## src/rtl/carryskip_pkg.sv

```systemverilog
`default_nettype none
// ============================================================================
// Module      : carryskip_pkg
// Description : Command codes, FSM states and sizing helper for the
//               carry-skip host interface.
// Revision    : 1.0  initial release
// ============================================================================
package carryskip_pkg;

   localparam logic [1:0] CMD_LOAD_A = 2'b00;
   localparam logic [1:0] CMD_LOAD_B = 2'b01;
   localparam logic [1:0] CMD_START  = 2'b10;
   localparam logic [1:0] CMD_READ   = 2'b11;

   typedef enum logic [1:0] {
      ST_IDLE = 2'd0,
      ST_ADD  = 2'd1,
      ST_DONE = 2'd2
   } state_t;

   function automatic int num_blk(input int nbytes, input int block);
      return (8 * nbytes) / block;
   endfunction

endpackage
`default_nettype wire

```

## src/rtl/carryskip_host_if_if.sv

```systemverilog
`default_nettype none
// ============================================================================
// Module      : carryskip_host_if_if
// Description : Command/response bundle between the pin driver and the
//               carry-skip host responder.
// Revision    : 1.0  initial release
// ============================================================================
interface carryskip_host_if_if;

   logic       ena;
   logic [7:0] in_data;
   logic [1:0] in_cmd;
   logic       in_valid;
   logic       in_ready;
   logic [7:0] out_data;
   logic       out_valid;
   logic       busy;
   logic       done;
   logic       cout;
   logic [7:0] skip_cnt;

   modport master (
      output ena, in_data, in_cmd, in_valid,
      input  in_ready, out_data, out_valid, busy, done, cout, skip_cnt
   );

   modport slave (
      input  ena, in_data, in_cmd, in_valid,
      output in_ready, out_data, out_valid, busy, done, cout, skip_cnt
   );

endinterface
`default_nettype wire

```

## src/rtl/carryskip_block.sv

```systemverilog
`default_nettype none
// ============================================================================
// Module      : carryskip_block
// Description : One BLOCK-bit carry-skip slice: sum, propagate and the
//               carry that leaves the slice (bypassed when propagate is set).
// Revision    : 1.0  initial release
// ============================================================================
module carryskip_block #(
   parameter int BLOCK = 4
) (
   input  logic [BLOCK-1:0] a,
   input  logic [BLOCK-1:0] b,
   input  logic             cin,
   output logic [BLOCK-1:0] s,
   output logic             p,
   output logic             cout_skip
);

   logic w_g;

   assign {w_g, s}  = {1'b0, a} + {1'b0, b} + {{BLOCK{1'b0}}, cin};
   assign p         = &(a ^ b);
   // A fully propagating slice always forwards cin, so the bypass equals the ripple carry.
   assign cout_skip = p ? cin : w_g;

endmodule
`default_nettype wire

```

## src/rtl/carryskip_host_if.sv

```systemverilog
`default_nettype none
// ============================================================================
// Module      : carryskip_host_if
// Description : Byte-serial host responder running a multi-cycle carry-skip
//               addition, one skip block per clock, with read-back.
// Revision    : 1.0  initial release
// ============================================================================
module carryskip_host_if
   import carryskip_pkg::*;
#(
   parameter int NBYTES = 4,
   parameter int BLOCK  = 4
) (
   input  logic                clk,
   input  logic                rst,
   carryskip_host_if_if.slave  bus
);

   localparam int W       = 8 * NBYTES;
   localparam int NUM_BLK = num_blk(NBYTES, BLOCK);
   localparam int BLK_W   = (NUM_BLK > 1) ? $clog2(NUM_BLK) : 1;
   localparam int IDX_W   = (NBYTES > 1) ? $clog2(NBYTES) : 1;

   state_t             r_state;
   logic [W-1:0]       r_a;
   logic [W-1:0]       r_b;
   logic [W-1:0]       r_s;
   logic               r_carry;
   logic [BLK_W-1:0]   r_blk;
   logic [7:0]         r_skip_cnt;
   logic               r_cout;
   logic               r_done;
   logic               r_busy;
   logic [7:0]         r_out_data;
   logic               r_out_valid;

   logic               w_ready;
   logic               w_accept;
   logic [W-1:0]       w_a_shift;
   logic [W-1:0]       w_b_shift;
   logic [IDX_W-1:0]   w_rd_idx;
   logic [7:0]         w_rd_byte;
   logic [BLOCK-1:0]   w_blk_a;
   logic [BLOCK-1:0]   w_blk_b;
   logic [BLOCK-1:0]   w_blk_s;
   logic               w_blk_p;
   logic               w_blk_cout;
   logic               w_last_blk;

   assign w_ready  = bus.ena & (r_state != ST_ADD);
   assign w_accept = bus.in_valid & w_ready;

   // New byte enters at the top so the first byte loaded ends up as the LSB.
   assign w_a_shift = (r_a >> 8) | (W'(bus.in_data) << (W - 8));
   assign w_b_shift = (r_b >> 8) | (W'(bus.in_data) << (W - 8));

   assign w_rd_idx = bus.in_data[IDX_W-1:0];

   always_comb begin
      w_rd_byte = 8'h00;
      for (int i = 0; i < NBYTES; i++) begin
         if (w_rd_idx == IDX_W'(i)) begin
            w_rd_byte = r_s[i*8 +: 8];
         end
      end
   end

   assign w_blk_a    = r_a[int'(r_blk)*BLOCK +: BLOCK];
   assign w_blk_b    = r_b[int'(r_blk)*BLOCK +: BLOCK];
   assign w_last_blk = (r_blk == BLK_W'(NUM_BLK - 1));

   carryskip_block #(
      .BLOCK     (BLOCK)
   ) u_block (
      .a         (w_blk_a),
      .b         (w_blk_b),
      .cin       (r_carry),
      .s         (w_blk_s),
      .p         (w_blk_p),
      .cout_skip (w_blk_cout)
   );

   always_ff @(posedge clk) begin
      if (rst) begin
         r_state     <= ST_IDLE;
         r_a         <= '0;
         r_b         <= '0;
         r_s         <= '0;
         r_carry     <= 1'b0;
         r_blk       <= '0;
         r_skip_cnt  <= 8'h00;
         r_cout      <= 1'b0;
         r_done      <= 1'b0;
         r_busy      <= 1'b0;
         r_out_data  <= 8'h00;
         r_out_valid <= 1'b0;
      end else begin
         r_out_valid <= 1'b0;
         case (r_state)
            ST_IDLE, ST_DONE: begin
               if (w_accept) begin
                  case (bus.in_cmd)
                     CMD_LOAD_A: r_a <= w_a_shift;
                     CMD_LOAD_B: r_b <= w_b_shift;
                     CMD_START: begin
                        r_carry    <= bus.in_data[0];
                        r_blk      <= '0;
                        r_skip_cnt <= 8'h00;
                        r_s        <= '0;
                        r_done     <= 1'b0;
                        r_busy     <= 1'b1;
                        r_state    <= ST_ADD;
                     end
                     CMD_READ: begin
                        r_out_data  <= w_rd_byte;
                        r_out_valid <= 1'b1;
                     end
                     default: ;
                  endcase
               end
            end
            ST_ADD: begin
               r_s[int'(r_blk)*BLOCK +: BLOCK] <= w_blk_s;
               r_carry <= w_blk_cout;
               if (w_blk_p && (r_skip_cnt != 8'hFF)) begin
                  r_skip_cnt <= r_skip_cnt + 8'd1;
               end
               if (w_last_blk) begin
                  r_cout  <= w_blk_cout;
                  r_done  <= 1'b1;
                  r_busy  <= 1'b0;
                  r_state <= ST_DONE;
               end else begin
                  r_blk <= r_blk + BLK_W'(1);
               end
            end
            default: r_state <= ST_IDLE;
         endcase
      end
   end

   assign bus.in_ready  = w_ready;
   assign bus.out_data  = r_out_data;
   assign bus.out_valid = r_out_valid;
   assign bus.busy      = r_busy;
   assign bus.done      = r_done;
   assign bus.cout      = r_cout;
   assign bus.skip_cnt  = r_skip_cnt;

endmodule
`default_nettype wire

```

## src/flat_wrapper.sv

```systemverilog
// flat-port wrapper written by rule: the top's interface ports become plain ports
module carryskip_host_if_flat import carryskip_pkg::*;
#(
   parameter int NBYTES = 4,
   parameter int BLOCK  = 4
)
  (clk, rst, bus_ena, bus_in_data, bus_in_cmd, bus_in_valid, bus_in_ready, bus_out_data, bus_out_valid, bus_busy, bus_done, bus_cout, bus_skip_cnt);
  carryskip_host_if_if bus_i ();
  input  logic clk;
  input  logic rst;
  input wire logic [$bits(bus_i.ena)-1:0] bus_ena;
  input wire logic [$bits(bus_i.in_data)-1:0] bus_in_data;
  input wire logic [$bits(bus_i.in_cmd)-1:0] bus_in_cmd;
  input wire logic [$bits(bus_i.in_valid)-1:0] bus_in_valid;
  output wire logic [$bits(bus_i.in_ready)-1:0] bus_in_ready;
  output wire logic [$bits(bus_i.out_data)-1:0] bus_out_data;
  output wire logic [$bits(bus_i.out_valid)-1:0] bus_out_valid;
  output wire logic [$bits(bus_i.busy)-1:0] bus_busy;
  output wire logic [$bits(bus_i.done)-1:0] bus_done;
  output wire logic [$bits(bus_i.cout)-1:0] bus_cout;
  output wire logic [$bits(bus_i.skip_cnt)-1:0] bus_skip_cnt;
  assign bus_i.ena = bus_ena;
  assign bus_i.in_data = bus_in_data;
  assign bus_i.in_cmd = bus_in_cmd;
  assign bus_i.in_valid = bus_in_valid;
  assign bus_in_ready = bus_i.in_ready;
  assign bus_out_data = bus_i.out_data;
  assign bus_out_valid = bus_i.out_valid;
  assign bus_busy = bus_i.busy;
  assign bus_done = bus_i.done;
  assign bus_cout = bus_i.cout;
  assign bus_skip_cnt = bus_i.skip_cnt;
  carryskip_host_if #(.NBYTES(NBYTES), .BLOCK(BLOCK)) u_core (.clk(clk), .rst(rst), .bus(bus_i));
endmodule
```

## config.mk

```make
export PLATFORM = ihp-sg13g2
export DESIGN_NAME = carryskip_host_if_flat
export DESIGN_NICKNAME = d
export VERILOG_FILES = /design/src/rtl/carryskip_pkg.sv /design/src/rtl/carryskip_host_if_if.sv /design/src/rtl/carryskip_block.sv /design/src/rtl/carryskip_host_if.sv /design/src/flat_wrapper.sv
export SDC_FILE = /design/constraint.sdc
export NUM_CORES = 1
export LEC_CHECK = 0
export BUFFER_PORTS_ARGS = -buffer_cell sg13g2_buf_2
export CORE_ASPECT_RATIO = 0.5
export CORE_UTILIZATION = 45
export CTS_BUF_LIST = sg13g2_buf_8
export CTS_CLUSTER_DIAMETER = 60
export CTS_CLUSTER_SIZE = 6
export DETAILED_ROUTE_END_ITERATION = 10
export GPL_TIMING_DRIVEN = 0
export PLACE_DENSITY_LB_ADDON = 0.25
export SYNTH_ARGS = -nofsm -noshare
export SYNTH_HDL_FRONTEND = slang
export SYNTH_SLANG_ARGS = --single-unit
```

## constraint.sdc

```tcl
create_clock -name clk -period 2.58 [get_ports clk]
set_input_delay 0.516 -clock clk [delete_from_list [all_inputs] [get_ports clk]]
set_output_delay 0.516 -clock clk [all_outputs]
set_load 0.02 [all_outputs]
```

==> metrics.log <==
INFO  metric finalSetupTns = 0 ps
INFO  metric grt_pass1_vias = around 6000
INFO  metric grt_overflow_total = 0
INFO  metric status = complete, but fails checks
INFO  metric final_layout_size_suffix_gt1_share = a little over a tenth
INFO  metric rsz0062_at_grt = false
INFO  metric routed_via_density = around 5.8
INFO  metric top_cell_type_s_share_of_synthesized_area = between 40% and 50%
INFO  metric total_die_area = 40300 sq um
INFO  metric dr_total_vias = about 5800
INFO  metric drv_slew = 0
INFO  metric timing.critical_path.arrival = ~2600 ps
INFO  metric max_clock_skew = ~8.6 ps
INFO  metric ys_seq_elements = ~120
INFO  metric n_antenna_cell = 0
INFO  metric tritoncts = built
INFO  metric detailroute.wirelength.metal4 = between 1 and 1.5 mm
INFO  metric sequential_cell_area_fraction_in_the_yosys_report = 49.3%
INFO  metric holdPathStages = 2
INFO  metric tritoncts_num_sinks = between 100 and 150
INFO  metric pre_repair_dr_iteration_count = 7
INFO  metric synth.cell_area = about 12000 sq um
INFO  metric cts_root_buf = sg13g2_buf_8
INFO  metric finalHoldViolCount = 0
INFO  metric die_w = ~270 um
INFO  metric metal3WireLength = between 10 and 15 mm
INFO  metric ioPinCount = 35
INFO  metric commonest_non_fill_non_tap_cell_in_the_layout = sg13g2_nand2_1
INFO  metric required = ~2700 ps
INFO  metric ff2ff_path_depth = 16
INFO  metric cts_htree_levels = 5
INFO  metric synth_cell_type_count = 37
INFO  metric cts-hold-fix-buffers = 0
INFO  metric vdd_ir_drop_max = 10900 uV
INFO  metric clock_latency = roughly 300 ps
INFO  metric relSlewSlack = 79.6%
INFO  metric maxClockFrequency = approximately 400 MHz
INFO  metric synth_area_per_cell = approximately 16 sq um
INFO  metric globalplace.congestion = 0.474
INFO  metric tap_cells = 0
INFO  metric path_class = reg -> reg
INFO  metric grt_max_degree = 17
INFO  metric wire_length_of_the_first_global_routing_pass = between 40 and 50 mm
INFO  metric global_route.usage.total = roughly 8.7%
INFO  metric path_category_of_the_worst_min_delay_check = reg -> reg
INFO  metric pins_over_their_fanout_limit = 1
INFO  metric report.final.setup_viol = 0
INFO  metric finish.net_count = 1004
INFO  metric maxCapViolCount = 0
INFO  metric wl_metal2 = between 10 and 15 mm
INFO  metric final_core_util = about 57%
INFO  metric number_of_filler_instances_in_the_final_layout = between 1000 and 1500
INFO  metric synth.largest_area_cell = sg13g2_dfrbpq_1
INFO  metric portion_of_the_clock_cycle_consumed_by_the_worst_path_in_the_final_layout = 95.2%
INFO  metric drt-wirelength-per-cell = 25.6 um
INFO  metric dp_hpwl = between 15 and 20 mm
INFO  metric clkSlewWorstSetupHoldPaths = around 20 ps
INFO  metric wirelength = approximately 25 mm
INFO  metric syn_inst = around 740
INFO  metric area_growth = 22.5%
INFO  metric io_buffers = 31
INFO  metric route.detailed.drc = 0
INFO  metric initial_core_utilization = 46.2%
INFO  metric min_clock_period_post_route = approximately 2500 ps
INFO  metric total_leakage_power = between 700 and 800 nW
INFO  metric critical_path.max_fanout = 8
INFO  metric mostFrequentLayoutCells = sg13g2_nand2_1 (184), sg13g2_dfrbpq_1 (122), sg13g2_tiehi (122), sg13g2_a21oi_1 (95), sg13g2_buf_1 (92)
INFO  metric type_of_element_capturing_the_critical_path = flip-flop
INFO  metric total_power = 4.82 mW
INFO  metric pwr_density_cell = approximately 320 nW/um^2
INFO  metric startpoint_type = flip-flop
INFO  metric antenna_found_initial = 0
INFO  metric initial_drc_count = roughly 410
INFO  metric clock_tree_buf_depth = 3
INFO  metric rows = 30
INFO  metric y_dimension_of_the_die = 151 um
INFO  metric cts_buffers = about 50
INFO  metric worst_slew_pin_slew = 512 ps
INFO  metric total_of_warnings_raised_by_yosys = 1
INFO  metric yosys-top-cells-area = sg13g2_dfrbpq_1 (49%), sg13g2_nand2_1 (11%), sg13g2_a21oi_1 (7.1%)
INFO  metric drt.antenna.violating_nets = 0
INFO  metric topRoutingLayerUsed = Metal4
INFO  metric failed_checks = fanout limit
INFO  metric core_area = about 26000 sq um
==> where the power goes <==
part	internal (mW)	switching, mW	total [mW]
sequential	2.57	0.00422	2.58
clock	1.39	0.680	2.07
combinational	0.0569	0.109	0.167
total	4.02	0.794	4.82
==> cells by family after synthesis <==
| logic type | synth area share [%] |
|---|---|
| compound gates | 11.8 |
| flops | 49.3 |
| other cells | 0.0599 |
| simple gates | 24.1 |
| buf+inv | 6.14 |
| xor+xnor | 0.599 |
| mux | 8.03 |
==> cell type report <==
cell class                      count  area [sq um]  share of cell area [%]
Timing Repair Buffer               80           659                    4.44
Clock buffer                       49          1160                    7.79
Multi-Input combinational cell    548          5390                    36.3
Tie cell                          122           885                    5.97
Inverter                            6          50.8                   0.342
Buffer                             61           693                    4.67
Sequential cell                   122          5980                    40.3
Clock inverter                      6          32.7                   0.220
==> metrics by stage <==
step	instances	worst slack (ps)	hold WS [ps]	instance area, sq um
global placement	890	624	276	13300
detailed placement	936	-66.9	280	13600
global route	994	3.02	308	14800
floorplan	859	980	264	13000
CTS	991	53.2	286	14800
finish	994	124	287	14800
==> repair_timing <==
| action | CTS | global route |
|---|---|---|
| pin swaps | 1 | 3 |
| endpoints found under the setup margin | 6 | 21 |
| setup buffers | 0 | 3 |
| resized for setup | 1 | 1 |
==> sequential cells by signal (all words and copies together) (netlist names) <==
register	flops
u_core.r_a	32
u_core.r_b	32
u_core.r_s	32
u_core.bus.out_data	8
u_core.bus.skip_cnt	8
u_core.r_blk	3
u_core.r_state	2
u_core.bus.busy	1
u_core.bus.cout	1
u_core.bus.done	1
u_core.bus.out_valid	1
u_core.r_carry	1
==> layer usage <==
layer	up-vias	GRT usage (%)
Metal5	-	0
Metal4	0	0.0678
Metal3	166	14.3
Metal2	2617	21.2
Metal1	3031	-
==> Yosys cell counts <==
| cell | n |
|---|---|
| sg13g2_a21o_1 | 6 |
| sg13g2_a21oi_1 | 95 |
| sg13g2_a21oi_2 | 1 |
| sg13g2_a221oi_1 | 3 |
| sg13g2_a22oi_1 | 27 |
| sg13g2_and2_1 | 10 |
| sg13g2_and3_1 | 2 |
| sg13g2_and4_1 | 1 |
| sg13g2_buf_1 | 47 |
| sg13g2_buf_16 | 4 |
| sg13g2_buf_2 | 2 |
| sg13g2_buf_4 | 4 |
| sg13g2_buf_8 | 4 |
| sg13g2_dfrbpq_1 | 122 |
| sg13g2_inv_1 | 4 |
| sg13g2_inv_4 | 1 |
| sg13g2_inv_8 | 1 |
| sg13g2_mux2_1 | 20 |
| sg13g2_mux4_1 | 16 |
| sg13g2_nand2_1 | 184 |
| sg13g2_nand2b_1 | 20 |
| sg13g2_nand2b_2 | 1 |
| sg13g2_nand3_1 | 38 |
| sg13g2_nand3b_1 | 3 |
| sg13g2_nand4_1 | 2 |
| sg13g2_nor2_1 | 61 |
| sg13g2_nor2_2 | 1 |
| sg13g2_nor2b_1 | 11 |
| sg13g2_nor3_1 | 10 |
| sg13g2_nor4_2 | 1 |
| sg13g2_o21ai_1 | 15 |
| sg13g2_or2_1 | 6 |
| sg13g2_or3_1 | 2 |
| sg13g2_or4_1 | 7 |
| sg13g2_tiehi | 1 |
| sg13g2_xnor2_1 | 2 |
| sg13g2_xor2_1 | 3 |
==> worst max-delay path: stages, from the launching register on <==
cell and delay (ps):
sg13g2_dfrbpq_1 210, sg13g2_buf_16 100, sg13g2_buf_16 60, sg13g2_buf_2 160, sg13g2_buf_8 120, sg13g2_buf_1 180, sg13g2_a21oi_1 130, sg13g2_a221oi_1 190
sg13g2_buf_2 130, sg13g2_nand3_1 140, sg13g2_a21oi_2 130, sg13g2_a21o_1 130, sg13g2_buf_2 120, sg13g2_buf_8 100, sg13g2_buf_1 170, sg13g2_mux2_1 200
sg13g2_o21ai_1 40
==> final timing paths <==
| kind | from | slack (ps) | to |
|---|---|---|---|
| min | u_core.r_s[26] | 290 | u_core.r_s[26] |
| max reg2reg | u_core.r_blk[1] | 120 | u_core.r_s[15] |
| max | u_core.r_blk[1] | 120 | u_core.r_s[15] |
| min reg2reg | u_core.r_s[26] | 290 | u_core.r_s[26] |
Note: power is estimated with default switching activity, not from simulation.
